<file path="config.mk">
export PLATFORM = asap7
export DESIGN_NAME = matrix_mul_seq_flat
export DESIGN_NICKNAME = d
export VERILOG_FILES = /design/src/rtl/matrix_mul_seq_if.sv /design/src/rtl/matrix_mul_seq.sv /design/src/flat_wrapper.sv
export SDC_FILE = /design/constraint.sdc
export NUM_CORES = 1
export LEC_CHECK = 0
export BUFFER_PORTS_ARGS = -buffer_cell BUFx3_ASAP7_75t_R
export CORE_MARGIN = 1
export CORE_UTILIZATION = 34
export CORNER = WC
export DETAILED_ROUTE_END_ITERATION = 12
export PLACE_DENSITY = 0.58
export SYNTH_ARGS = -nofsm -noshare
export SYNTH_HDL_FRONTEND = slang
export SYNTH_SLANG_ARGS = --single-unit
export TNS_END_PERCENT = 1
</file>
<file path="constraint.sdc">
# times in ps, capacitances in fF
create_clock -name clk -period 2860 [get_ports clk]
set_input_delay 143 -clock clk [delete_from_list [all_inputs] [get_ports clk]]
set_output_delay 143 -clock clk [all_outputs]
set_load 10 [all_outputs]
</file>
<file path="src/rtl/matrix_mul_seq_if.sv">
// Job/result handshake bundle for matrix_mul_seq.
// master drives jobs and consumes results; slave is the multiplier.
interface matrix_mul_seq_if #(
    parameter int bitlength = 8,
    parameter int M1_D1     = 3,
    parameter int M1_D2     = 4,
    parameter int M2_D2     = 2,
    parameter int ACC_W     = 20
);
    logic [M1_D1*M1_D2*bitlength-1:0] AI;
    logic [M1_D2*M2_D2*bitlength-1:0] BI;
    logic                             acc_mode;
    logic                             in_valid;
    logic                             in_ready;
    logic [M1_D1*M2_D2*ACC_W-1:0]     CO;
    logic                             out_valid;
    logic                             out_ready;
    logic                             ovf;

    modport master (
        output AI,
        output BI,
        output acc_mode,
        output in_valid,
        output out_ready,
        input  in_ready,
        input  CO,
        input  out_valid,
        input  ovf
    );

    modport slave (
        input  AI,
        input  BI,
        input  acc_mode,
        input  in_valid,
        input  out_ready,
        output in_ready,
        output CO,
        output out_valid,
        output ovf
    );
endinterface

</file>
<file path="src/rtl/matrix_mul_seq.sv">
// Sequential C = A*B (or C += A*B) with one MAC per C element,
// one k-step per clock, valid/ready job and result handshakes.
module matrix_mul_seq #(
    parameter int bitlength = 8,
    parameter int M1_D1     = 3,
    parameter int M1_D2     = 4,
    parameter int M2_D2     = 2,
    parameter int ACC_W     = 20,
    parameter int SIGNED    = 0
) (
    input  logic            clk,
    input  logic            rst_n,
    matrix_mul_seq_if.slave bus
);

    typedef enum logic [1:0] {
        IDLE,
        COMPUTE,
        DONE
    } state_t;

    localparam int KW     = (M1_D2 > 1) ? $clog2(M1_D2) : 1;
    localparam int PROD_W = 2 * bitlength + 2;
    localparam int NEL    = M1_D1 * M2_D2;
    localparam logic [KW-1:0] K_LAST = KW'(M1_D2 - 1);

    state_t               state;
    logic [KW-1:0]        k;
    logic                 ovf_q;
    logic                 accept;
    logic [NEL-1:0]       ovf_vec;
    logic [NEL*ACC_W-1:0] co;

    logic [bitlength-1:0] a_q     [M1_D1][M1_D2];
    logic [bitlength-1:0] b_q     [M1_D2][M2_D2];
    logic [ACC_W-1:0]     acc     [M1_D1][M2_D2];
    logic [ACC_W-1:0]     acc_nxt [M1_D1][M2_D2];

    assign bus.in_ready  = (state == IDLE) ||
                           ((state == DONE) && bus.out_ready);
    assign bus.out_valid = (state == DONE);
    assign bus.ovf       = ovf_q;
    assign bus.CO        = co;
    assign accept        = bus.in_valid && bus.in_ready;

    // Operands get a sign bit (zero when unsigned) so one signed
    // multiplier serves both modes; sign-extending then covers both.
    for (genvar i = 0; i < M1_D1; i++) begin : g_row
        for (genvar j = 0; j < M2_D2; j++) begin : g_col
            logic [bitlength-1:0]      a_el;
            logic [bitlength-1:0]      b_el;
            logic signed [bitlength:0] a_x;
            logic signed [bitlength:0] b_x;
            logic signed [PROD_W-1:0]  prod;
            logic [ACC_W-1:0]          ext;
            logic [ACC_W:0]            sum;
            logic                      sgn_ov;

            assign a_el = a_q[i][k];
            assign b_el = b_q[k][j];
            assign a_x  = {(SIGNED != 0) && a_el[bitlength-1], a_el};
            assign b_x  = {(SIGNED != 0) && b_el[bitlength-1], b_el};
            assign prod = PROD_W'(a_x) * PROD_W'(b_x);
            assign ext  = ACC_W'(prod);
            assign sum  = {1'b0, acc[i][j]} + {1'b0, ext};

            assign sgn_ov =
                (acc[i][j][ACC_W-1] == ext[ACC_W-1]) &&
                (sum[ACC_W-1] != acc[i][j][ACC_W-1]);

            assign acc_nxt[i][j] = sum[ACC_W-1:0];
            assign ovf_vec[i*M2_D2+j] =
                (SIGNED != 0) ? sgn_ov : sum[ACC_W];
        end
    end

    always_comb begin
        co = '0;
        for (int i = 0; i < M1_D1; i++) begin
            for (int j = 0; j < M2_D2; j++) begin
                co[(i*M2_D2+j)*ACC_W +: ACC_W] = acc[i][j];
            end
        end
    end

    always_ff @(posedge clk or negedge rst_n) begin
        if (!rst_n) begin
            state <= IDLE;
            k     <= '0;
            ovf_q <= 1'b0;
            for (int i = 0; i < M1_D1; i++) begin
                for (int j = 0; j < M2_D2; j++) begin
                    acc[i][j] <= '0;
                end
                for (int kk = 0; kk < M1_D2; kk++) begin
                    a_q[i][kk] <= '0;
                end
            end
            for (int kk = 0; kk < M1_D2; kk++) begin
                for (int j = 0; j < M2_D2; j++) begin
                    b_q[kk][j] <= '0;
                end
            end
        end else begin
            unique case (state)
                IDLE, DONE: begin
                    if (accept) begin
                        for (int i = 0; i < M1_D1; i++) begin
                            for (int kk = 0; kk < M1_D2; kk++) begin
                                a_q[i][kk] <= bus.AI[(i*M1_D2+kk)*bitlength +: bitlength];
                            end
                        end
                        for (int kk = 0; kk < M1_D2; kk++) begin
                            for (int j = 0; j < M2_D2; j++) begin
                                b_q[kk][j] <= bus.BI[(kk*M2_D2+j)*bitlength +: bitlength];
                            end
                        end
                        if (!bus.acc_mode) begin
                            for (int i = 0; i < M1_D1; i++) begin
                                for (int j = 0; j < M2_D2; j++) begin
                                    acc[i][j] <= '0;
                                end
                            end
                        end
                        k     <= '0;
                        ovf_q <= 1'b0;
                        state <= COMPUTE;
                    end else if ((state == DONE) && bus.out_ready) begin
                        state <= IDLE;
                    end
                end
                COMPUTE: begin
                    acc <= acc_nxt;
                    if (|ovf_vec) begin
                        ovf_q <= 1'b1;
                    end
                    if (k == K_LAST) begin
                        state <= DONE;
                    end else begin
                        k <= k + 1'b1;
                    end
                end
                default: begin
                    state <= IDLE;
                end
            endcase
        end
    end

endmodule
</file>
<file path="src/flat_wrapper.sv">
// flat-port wrapper written by rule: the top's interface ports become plain ports
module matrix_mul_seq_flat 
#(
    parameter int bitlength = 8,
    parameter int M1_D1     = 3,
    parameter int M1_D2     = 4,
    parameter int M2_D2     = 2,
    parameter int ACC_W     = 20,
    parameter int SIGNED    = 0
)
  (clk, rst_n, bus_AI, bus_BI, bus_acc_mode, bus_in_valid, bus_out_ready, bus_in_ready, bus_CO, bus_out_valid, bus_ovf);
  matrix_mul_seq_if #(.bitlength(bitlength), .M1_D1(M1_D1), .M1_D2(M1_D2), .M2_D2(M2_D2), .ACC_W(ACC_W)) bus_i ();
  input  logic clk;
  input  logic rst_n;
  input wire logic [$bits(bus_i.AI)-1:0] bus_AI;
  input wire logic [$bits(bus_i.BI)-1:0] bus_BI;
  input wire logic [$bits(bus_i.acc_mode)-1:0] bus_acc_mode;
  input wire logic [$bits(bus_i.in_valid)-1:0] bus_in_valid;
  input wire logic [$bits(bus_i.out_ready)-1:0] bus_out_ready;
  output wire logic [$bits(bus_i.in_ready)-1:0] bus_in_ready;
  output wire logic [$bits(bus_i.CO)-1:0] bus_CO;
  output wire logic [$bits(bus_i.out_valid)-1:0] bus_out_valid;
  output wire logic [$bits(bus_i.ovf)-1:0] bus_ovf;
  assign bus_i.AI = bus_AI;
  assign bus_i.BI = bus_BI;
  assign bus_i.acc_mode = bus_acc_mode;
  assign bus_i.in_valid = bus_in_valid;
  assign bus_i.out_ready = bus_out_ready;
  assign bus_in_ready = bus_i.in_ready;
  assign bus_CO = bus_i.CO;
  assign bus_out_valid = bus_i.out_valid;
  assign bus_ovf = bus_i.ovf;
  matrix_mul_seq #(.bitlength(bitlength), .M1_D1(M1_D1), .M1_D2(M1_D2), .M2_D2(M2_D2), .ACC_W(ACC_W), .SIGNED(SIGNED)) u_core (.clk(clk), .rst_n(rst_n), .bus(bus_i));
endmodule
</file>
==> results of run 1 <==
==> flip-flops by register name, summed over array words and instances, names as in the netlist <==
signal	count
u_core.a_q	96
u_core.k	2
u_core.b_q	64
u_core.state	2
u_core.bus.ovf	1
u_core.bus.CO	120
==> cells by family (layout without fill, tap and decap cells) <==
group	Yosys count	in the layout	share of synthesized area (%)
flip-flops	285	285	24.9
buffers and inverters	768	898	9.55
other	1	285	0.0101
adder cells (fa/ha/maj)	402	402	16.2
AO/OA/AOI/OAI	704	704	17.3
AND/OR/NAND/NOR	1002	1002	20.5
XOR/XNOR	310	310	11.5
==> synth_stat cells (all sizes together), types with 3 or more instances <==
master	number	share of area [%]
FA	241	11
BUF	242	4.2
XNOR2	215	8.0
INV	526	5.3
OAI21	92	2.5
OR2	42	0.85
AO32	34	0.91
AO22	14	0.43
OR3	42	0.85
OA211	68	1.8
AOI211	7	0.28
AO211	8	0.43
OR4	12	0.28
OA21	51	1.2
XOR2	95	3.5
AND2	328	6.6
OR5	3	0.081
MAJ	161	4.9
AOI22	4	0.13
OAI22	10	0.34
DFFASRHQN	285	25
NOR2	177	3.6
NAND2	178	3.6
AO21	351	7.1
AOI21	21	0.57
AND3	195	3.9
NOR3	4	0.15
AND4	19	0.45
AO221	11	0.37
OA221	4	0.22
OA22	20	0.67
==> per-stage QoR <==
| stage | hold WS, ps | worst slack [ps] | cell area, sq um | instances | utilization (%) |
|---|---|---|---|---|---|
| final | 11.8 | 838 | 475 | 4214 | 37.7 |
| after global routing | 7.63 | 751 | 475 | 4214 | 37.7 |
| after CTS | 11.3 | 841 | 475 | 4214 | 37.7 |
| after detailed placement | 83.9 | 854 | 467 | 4181 | 37.0 |
| after global placement | 83.6 | 868 | 467 | 4181 | 37.0 |
| after floorplan | 81.3 | 881 | 446 | 3756 | - |
==> cell type report <==
class,count,area [sq um]
Clock inverter,5,0.642
Tie cell,285,12.5
Sequential cell,285,108
Clock buffer,28,7.25
Inverter,526,23.1
Multi-Input combinational cell,2418,284
Fill cell,6269,786
Timing Repair Buffer,339,29.7
Tap cell,328,9.56
==> worst paths after layout <==
check | from | endpoint | slack (ps) | cells after the start
setup / recovery | u_core.k[0] | u_core.bus.CO[59] | 838 | 31
hold / removal | rst_n | u_core.bus.CO[94] | 12 | 1
setup reg to reg | u_core.k[0] | u_core.bus.CO[59] | 838 | 31
hold reg to reg | u_core.bus.CO[90] | u_core.bus.CO[90] | 84 | 1
max in group asynchronous | rst_n | u_core.b_q[15] | 2338 | 4
min in group clk | bus_BI[44] | u_core.b_q[20] | 34 | 2
==> per-layer routing <==
metal	up-vias	routed length [um]	global-route usage, %	part of all wire [%]
M1	11100	-	-	-
M2	18100	4590	23.9	42
M3	1835	4760	16.2	44
M4	149	1220	2.65	11
M5	0	273	1.40	2.5
M6	0	0	0	0
M7	-	0	0	0
==> worst max-delay path, delay by kind of cell, from the launching register on <==
family | cells | cell delay [ps]
flip-flops | 1 | 165
adder cells (fa/ha/maj) | 10 | 664
AO/OA/AOI/OAI | 9 | 394
AND/OR/NAND/NOR | 5 | 312
buffers and inverters | 6 | 311
XOR/XNOR | 1 | 72
==> qor.csv, run 1 <==
metric,value,unit
fp.dieH,37.7,um
cts_setup_buffers,0,
rows,131,
via_count,31200,
num_antenna_cells,0,
die-area,1420,sq um
via_per_inst,7.40,
cap_violations,0,
netlist_area,433,sq um
io_pins,288,
routabilityCongestion,0.584,
dp_hpwl,8370,um
synth.distinct_cells,48,
cts_tree,done,
final_antenna_net_count,0,
drt-total-wl,10800,um
ys_ff_latch,285,
chipWidth,37.7,um
crit_top_cell,FAx1,
gr-usage-all-layers,8.96,%
clkSlewWorstSetupHoldPaths,23,ps
slew_viol_final,0,
startpoint_type,flip-flop,
synth_warnings,1,
initial_core_util,34.4,%
finalHoldViolations,0,
syn_to_final_growth,9.54,%
cts-hold-fix-buffers,0,
ys_seq_area_share,24.9,%
async_reset_ff_share,100,%
min_period_over_period,70.7,%
status,finished clean,
skew,15.1,ps
period_needed,2022,ps
cpPeakStageDelay,181,ps
grt_pass1_vias,27300,
root_buffer,BUFx8,
drive_gt1_share,35.4,%
crit_path_max_fanout,97,
tightest_slew,309,ps
crit_type,flip-flop to flip-flop,
rsz0062_at_grt,no,
clk_latency,137,ps
setup_tns,0,ps
crit_required,2953,ps
htree_levels,1,
layout_commonest_cell,INVx1,
drt_iter0_markers,864,
drt-pass1-iter-count,4,
grt_overflow,0,
core-area,1260,sq um
cts_resized,0,
max_freq,495,MHz
io_buffers,287,
setup_violations,0,
nets,4280,
grt_max_degree,98,
ys.flop_type,DFFASRHQNx1,
hp-class,input pin to async pin,
crit_arrival,2115,ps
clockBufferDepth,3,
avgSynthCellArea,0.125,sq um
grt_pass1_wl,16200,um
drcViolationCount,0,
clock-sinks,285,
setup.worst_path.end_class,flip-flop,
cts_made_buffers,19,
slowest_stage,FAx1,
wl_per_cell,2.57,um
max_slew_margin,3.32,%
final_cell_mix,"525 x INVx1, 342 x AO21x1, 328 x AND2x2",
synth_cells,3472,
Power of run 1 is left out: the tool's default activity adds up to more than one toggle a clock period on the data nets, which glitch-free logic cannot reach.
==> inputs of run 2 (changes only) <==
- ABC_AREA: default -> 1
- PLACE_DENSITY: 0.58 -> 0.6
- clock period: 2860 -> 1660 ps (I/O delays scaled with it)
==> run 2 against run 1 <==
Sequential cell count unchanged. Largest cell class unchanged. Clock skew up 1.6 ps. Global-route usage up 0.14 points.
==> qor.csv, run 2 <==
metric,value,unit,change
status,finished clean,,
routabilityCongestion,0.594,,+1.8%
netlist_top_cells_area,"DFFASRHQNx1 24%, FAx1 11%, NOR2x1 9.3%",,
min_period_over_period,96.0,%,+25 points
drt_iter0_markers,703,,-19%
slowest_stage,DFFASRHQNx1,,
dp_slack,6.06,ps,-848 ps
grt_pass1_vias,31000,,+14%
clk_latency,140,ps,+3 ps
clock-sinks,285,,unchanged
root_buffer,BUFx8,,
tightest_slew,260,ps,-49.6 ps
skew,16.7,ps,+1.62 ps
place_area,492,sq um,+5.4%
r2r-start,u_core.k[0],,
crit_type,flip-flop to flip-flop,,
cpPeakStageDelay,105,ps,-76 ps
synth_cells,3881,,+12%
hp-class,input pin to flip-flop,,
fin_ws,66.7,ps,-771 ps
synth_common_cells,"666 x INVx1, 484 x NOR2x1, 399 x NAND2x1",,
ys_seq_area_share,23.6,%,-1.3 points
io_buffers,287,,unchanged
hp-start,bus_out_ready,,
chipWidth,38.7,um,+2.6%
syn_to_final_growth,14.6,%,
initial_core_util,34.3,%,-0.12 points
cap_violations,0,,unchanged
synthMostInstantiatedCell,INVx1,,
stdcell_area,524,sq um,+10%
largest_register_ffs,120,,unchanged
synth_area_leader_cell,DFFASRHQNx1,,
rows,135,,+3.1%
r2r_cells,35,,+13%
drt-total-wl,11400,um,+5.5%
via_count,34200,,+9.7%
gr-usage-all-layers,9.10,%,+0.14 points
final_cell_mix,"659 x INVx1, 484 x NOR2x1, 399 x NAND2x1",,
final_antenna_net_count,0,,unchanged
synth.distinct_cells,43,,-10%
io_pins,288,,unchanged
period_needed,1593,ps,-429 ps
synth_warnings,1,,unchanged
crit_path_max_fanout,26,,-73%
drive_gt1_share,30.0,%,-5.4 points
core-area,1330,sq um,+5.9%
setup.worst_path.end_class,flip-flop,,
drcViolationCount,0,,unchanged
rrSetupSlack,67,ps,-771 ps
htree_levels,1,,unchanged
avgSynthCellArea,0.118,sq um,-5.6%
r2r-end,u_core.bus.ovf,,
max_slew_margin,18.8,%,+16 points
hold_end,u_core.state[1],,
dp_hpwl,9100,um,+8.8%
fill_cells,6620,,+5.6%
clkSlewWorstSetupHoldPaths,24,ps,about the same
crit_arrival,1689,ps,-425 ps
startpoint_type,flip-flop,,
fp.dieH,38.7,um,+2.6%
max_freq,628,MHz,+27%
ys_ff_latch,285,,unchanged
slew_viol_final,0,,unchanged
grt_pass1_wl,17300,um,+6.8%
holdPathStages,4,,
grt_overflow,0,,unchanged
grt_max_degree,79,,-19%
cts_tree,done,,
layout_commonest_cell,INVx1,,
cts_made_buffers,21,,+2
drt-pass1-iter-count,4,,unchanged
crit_required,1756,ps,-1197 ps
finalHoldViolations,0,,unchanged
ys.flop_type,DFFASRHQNx1,,
setup_violations,0,,unchanged
nets,5011,,+17%
wl_per_cell,2.31,um,-10%
netlist_area,457,sq um,+5.5%
num_antenna_cells,0,,unchanged
synth_top_area_share,23.6,%,-1.3 points
async_reset_ff_share,100,%,unchanged
clockBufferDepth,3,,unchanged
via_per_inst,6.90,,-6.8%
die-area,1500,sq um,+5.2%
[run 2: cell count changes after synthesis, sizes merged, moves of 27 or more]
cell,delta
AOI21,+122
XOR2,+106
NOR2,+314
MAJ,-153
INV,+146
AND3,-138
AND2,-40
OA211,-65
AO21,-84
OAI21,+90
NAND3,+27
AO32,+82
XNOR2,-172
NAND2,+230
[run 2: layout make-up]
cell class / instances / area [sq um] / share of cell area, %
multi-input combinational: 2659 / 300 / 57.2
sequential: 285 / 108 / 20.6
timing repair buffer: 679 / 55.5 / 10.6
inverter: 672 / 29.7 / 5.67
tie: 285 / 12.5 / 2.38
tap: 338 / 9.86 / 1.88
clock buffer: 28 / 7.01 / 1.34
clock inverter: 9 / 1.36 / 0.259
timing repair inverter: 2 / 0.175 / 0.0334
[run 2: cells by family (layout without fill, tap and decap cells)]
group	after synthesis	in the layout	share of synthesized area, %
simple gates	1343	1343	26.5
buf+inv	936	1390	10.8
compound gates	823	823	19.4
flops	285	285	23.6
fa+ha+maj	249	249	11.0
xor+xnor	244	244	8.58
other cells	1	285	0.00957
[run 2: layer usage]
layer / track usage [%] / up-vias / routed length, um / share of wire (%)
M5: 0.864 / 0 / 184 / 1.6
M3: 18.1 / 1895 / 5480 / 48
M6: 0 / 0 / 0 / 0
M4: 2.72 / 162 / 1300 / 11
M2: 22.7 / 19500 / 4480 / 39
M1: - / 12600 / - / -
M7: 0 / - / 0 / 0
[run 2: per-stage QoR]
stage | setup TNS (ps) | cells | utilization (%) | hold WS, ps
final | 0 | 4957 | 39.3 | 10.3
after CTS | 0 | 4941 | 39.1 | 2.44
after detailed placement | 0 | 4612 | 36.9 | 82.9
after global routing | -0.698 | 4957 | 39.3 | 2.17
after floorplan | 0 | 4165 | - | 54.8
after global placement | 0 | 4612 | 36.9 | 82.4
[run 2: what timing repair did]
action,4_1_cts,5_1_grt
cloned,0,3
setup endpoints to repair,1,21
hold buffers,292,0
hold endpoints to repair,228,0
pin swaps,0,11
setup buffers,0,13
[run 2: how the worst max path moves through the flow]
| stage | from | to | cells past startpoint |
|---|---|---|---|
| global route | u_core.k[0] | u_core.bus.ovf | 34 |
| CTS | u_core.k[1] | u_core.bus.ovf | 30 |
| floorplan | u_core.k[0] | u_core.bus.CO[38] | 35 |
| finish | u_core.k[0] | u_core.bus.ovf | 35 |
| detailed placement | u_core.k[1] | u_core.bus.ovf | 30 |
| global placement | u_core.k[1] | u_core.bus.ovf | 27 |
[run 2: worst max-delay path: cells and delay by family, from the launching register on]
| kind | cells | cell delay [ps] |
|---|---|---|
| buffers and inverters | 9 | 322 |
| AO/OA/AOI/OAI | 12 | 447 |
| flip-flops | 1 | 105 |
| adder cells (fa/ha/maj) | 5 | 343 |
| AND/OR/NAND/NOR | 7 | 195 |
| XOR/XNOR | 2 | 114 |
Power of run 2 is left out for the same reason.
==> inputs of run 3 (changes only) <==
- RECOVER_POWER: default -> 50
- clock period: 1660 -> 1416 ps (I/O delays scaled with it)
==> run 3 against run 2 <==
The run now ends with max-slew violations, negative setup slack unresolved. Global-route usage increased by 0.52 points. Utilization grew 3.4 points. Cell count grew 11%. Clock-buffer cell count down 3. Hold slack worse by 0.43 ps. Sequential share of layout area shrank 1.7 points. Sequential cell count unchanged. Critical path depth fell by 2. Worst setup slack worse by 110 ps. Wire length increased by 4.1%. Fmax up 8.8%. Via count is 6.7% higher. Highest routed layer is now M6.
==> qor.csv, run 3 (synthesis gave the netlist of run 2 again) <==
metric,value,unit,change
status,finished with violations,,
violations,"max-slew violations, negative setup slack",,
grt_overflow,0,,unchanged
tightest_slew,487,ps,+227 ps
num_antenna_cells,0,,unchanged
largest_register_ffs,120,,unchanged
root_buffer,BUFx8,,
startpoint_type,flip-flop,,
min_period_over_period,103,%,+7.4 points
r2r-start,u_core.k[0],,
crit_path_max_fanout,5,,-81%
clk_latency,137,ps,-3 ps
dp_slack,-108,ps,-114 ps
worstSetupStartpoint,u_core.k[0],,
max_slew_margin,-52.2,%,-71 points
cts_made_buffers,20,,-4.8%
setup_violations,25,,+25
layout_commonest_cell,BUFx2,,
die-area,1500,sq um,unchanged
hp-class,input pin to flip-flop,,
final_cell_mix,"838 x BUFx2, 657 x INVx1, 477 x NOR2x1",,
skew,13.6,ps,-3.05 ps
drt-total-wl,11900,um,+4.1%
via_per_inst,6.62,,-4.1%
hp-start,bus_AI[29],,
grt_pass1_vias,33400,,+7.6%
crit_required,1513,ps,-243 ps
period_needed,1464,ps,-129 ps
grt_pass1_wl,18400,um,+6.2%
cpPeakStageDelay,102,ps,-3 ps
dp_hpwl,9650,um,+6.1%
fin_ws,-48.1,ps,-115 ps
clkSlewWorstSetupHoldPaths,24,ps,about the same
crit_top_cell,FAx1,,
rsz0062_at_grt,yes,,
grt_max_degree,80,,+1.3%
max_freq,683,MHz,+8.8%
crit_arrival,1561,ps,-128 ps
syn_to_final_growth,24.6,%,
io_pins,288,,unchanged
initial_core_util,34.3,%,unchanged
slew_viol_final,231,,+231
final_antenna_net_count,0,,unchanged
drive_gt1_share,37.8,%,+7.8 points
wl_per_cell,2.16,um,-6.4%
drt-pass1-iter-count,4,,unchanged
cts_tree,done,,
htree_levels,1,,unchanged
drcViolationCount,0,,unchanged
drt_iter0_markers,845,,+20%
nets,5570,,+11%
slowest_stage,DFFASRHQNx1,,
core-area,1330,sq um,unchanged
clock-sinks,285,,unchanged
chipWidth,38.7,um,unchanged
setup.worst_path.end_class,flip-flop,,
cap_violations,0,,unchanged
gr-usage-all-layers,9.62,%,+0.52 points
io_buffers,287,,unchanged
routabilityCongestion,0.591,,-0.56%
via_count,36500,,+6.7%
clockBufferDepth,3,,unchanged
setup_tns,-540,ps,-540 ps
finalHoldViolations,0,,unchanged
fp.dieH,38.7,um,unchanged
rows,135,,unchanged
crit_type,flip-flop to flip-flop,,
==> run 3: changes by cell type in the layout (fill, tap and decap cells not counted), sizes merged <==
cell  delta
INV      +1
BUF    +558
==> run 3: critical path, delay by kind of cell, from the launching register on <==
family                   cells  cell delay, ps
AND/OR/NAND/NOR              5             145
adder cells (fa/ha/maj)      7             368
buffers and inverters       12             405
XOR/XNOR                     3             158
flip-flops                   1             102
AO/OA/AOI/OAI                6             240
==> run 3: layer usage <==
layer  track usage, %  vias to the layer above  wire length [um]
M5               1.13                        4               230
M1                  -                    13800                 -
M2               24.3                    20500              4680
M7                  0                        -                 0
M4               2.65                      157              1400
M3               18.9                     2132              5580
M6                  0                        0                10
==> run 3: layout make-up <==
type | count | area [sq um]
sequential | 285 | 108
tie | 285 | 12.5
clock buffer | 25 | 6.93
fill | 6713 | 765
timing repair inverter | 1 | 0.0875
inverter | 672 | 29.8
multi-input combinational | 2659 | 301
timing repair buffer | 1240 | 100
clock inverter | 11 | 1.68
tap | 338 | 9.86
==> run 3: timing repair <==
item                       4_1_cts  5_1_grt
pin swaps                       98       88
setup endpoints to repair       41       45
cloned                           4        0
hold buffers                   308        0
setup buffers                   25       21
hold endpoints to repair       225        0
==> run 3: metrics by stage <==
step | util [%] | instances | hold WS (ps) | area, sq um
finish | 42.7 | 5516 | 9.91 | 570
global route | 42.7 | 5516 | 2.84 | 570
CTS | 42.6 | 5495 | 0.279 | 568
detailed placement | 39.9 | 5122 | 83.1 | 532
global placement | 39.9 | 5122 | 82.1 | 532
floorplan | - | 4165 | 42.6 | 472
==> run 3: worst paths after layout <==
kind	slack, ps	to	cells past startpoint
max reg2reg	-48	u_core.bus.CO[35]	33
min	10	u_core.a_q[69]	4
min in group asynchronous	97	u_core.a_q[17]	4
min reg2reg	82	u_core.bus.CO[95]	1
max	-48	u_core.bus.CO[35]	33
max in group asynchronous	933	u_core.bus.CO[69]	5
Power of run 3 is left out for the same reason.
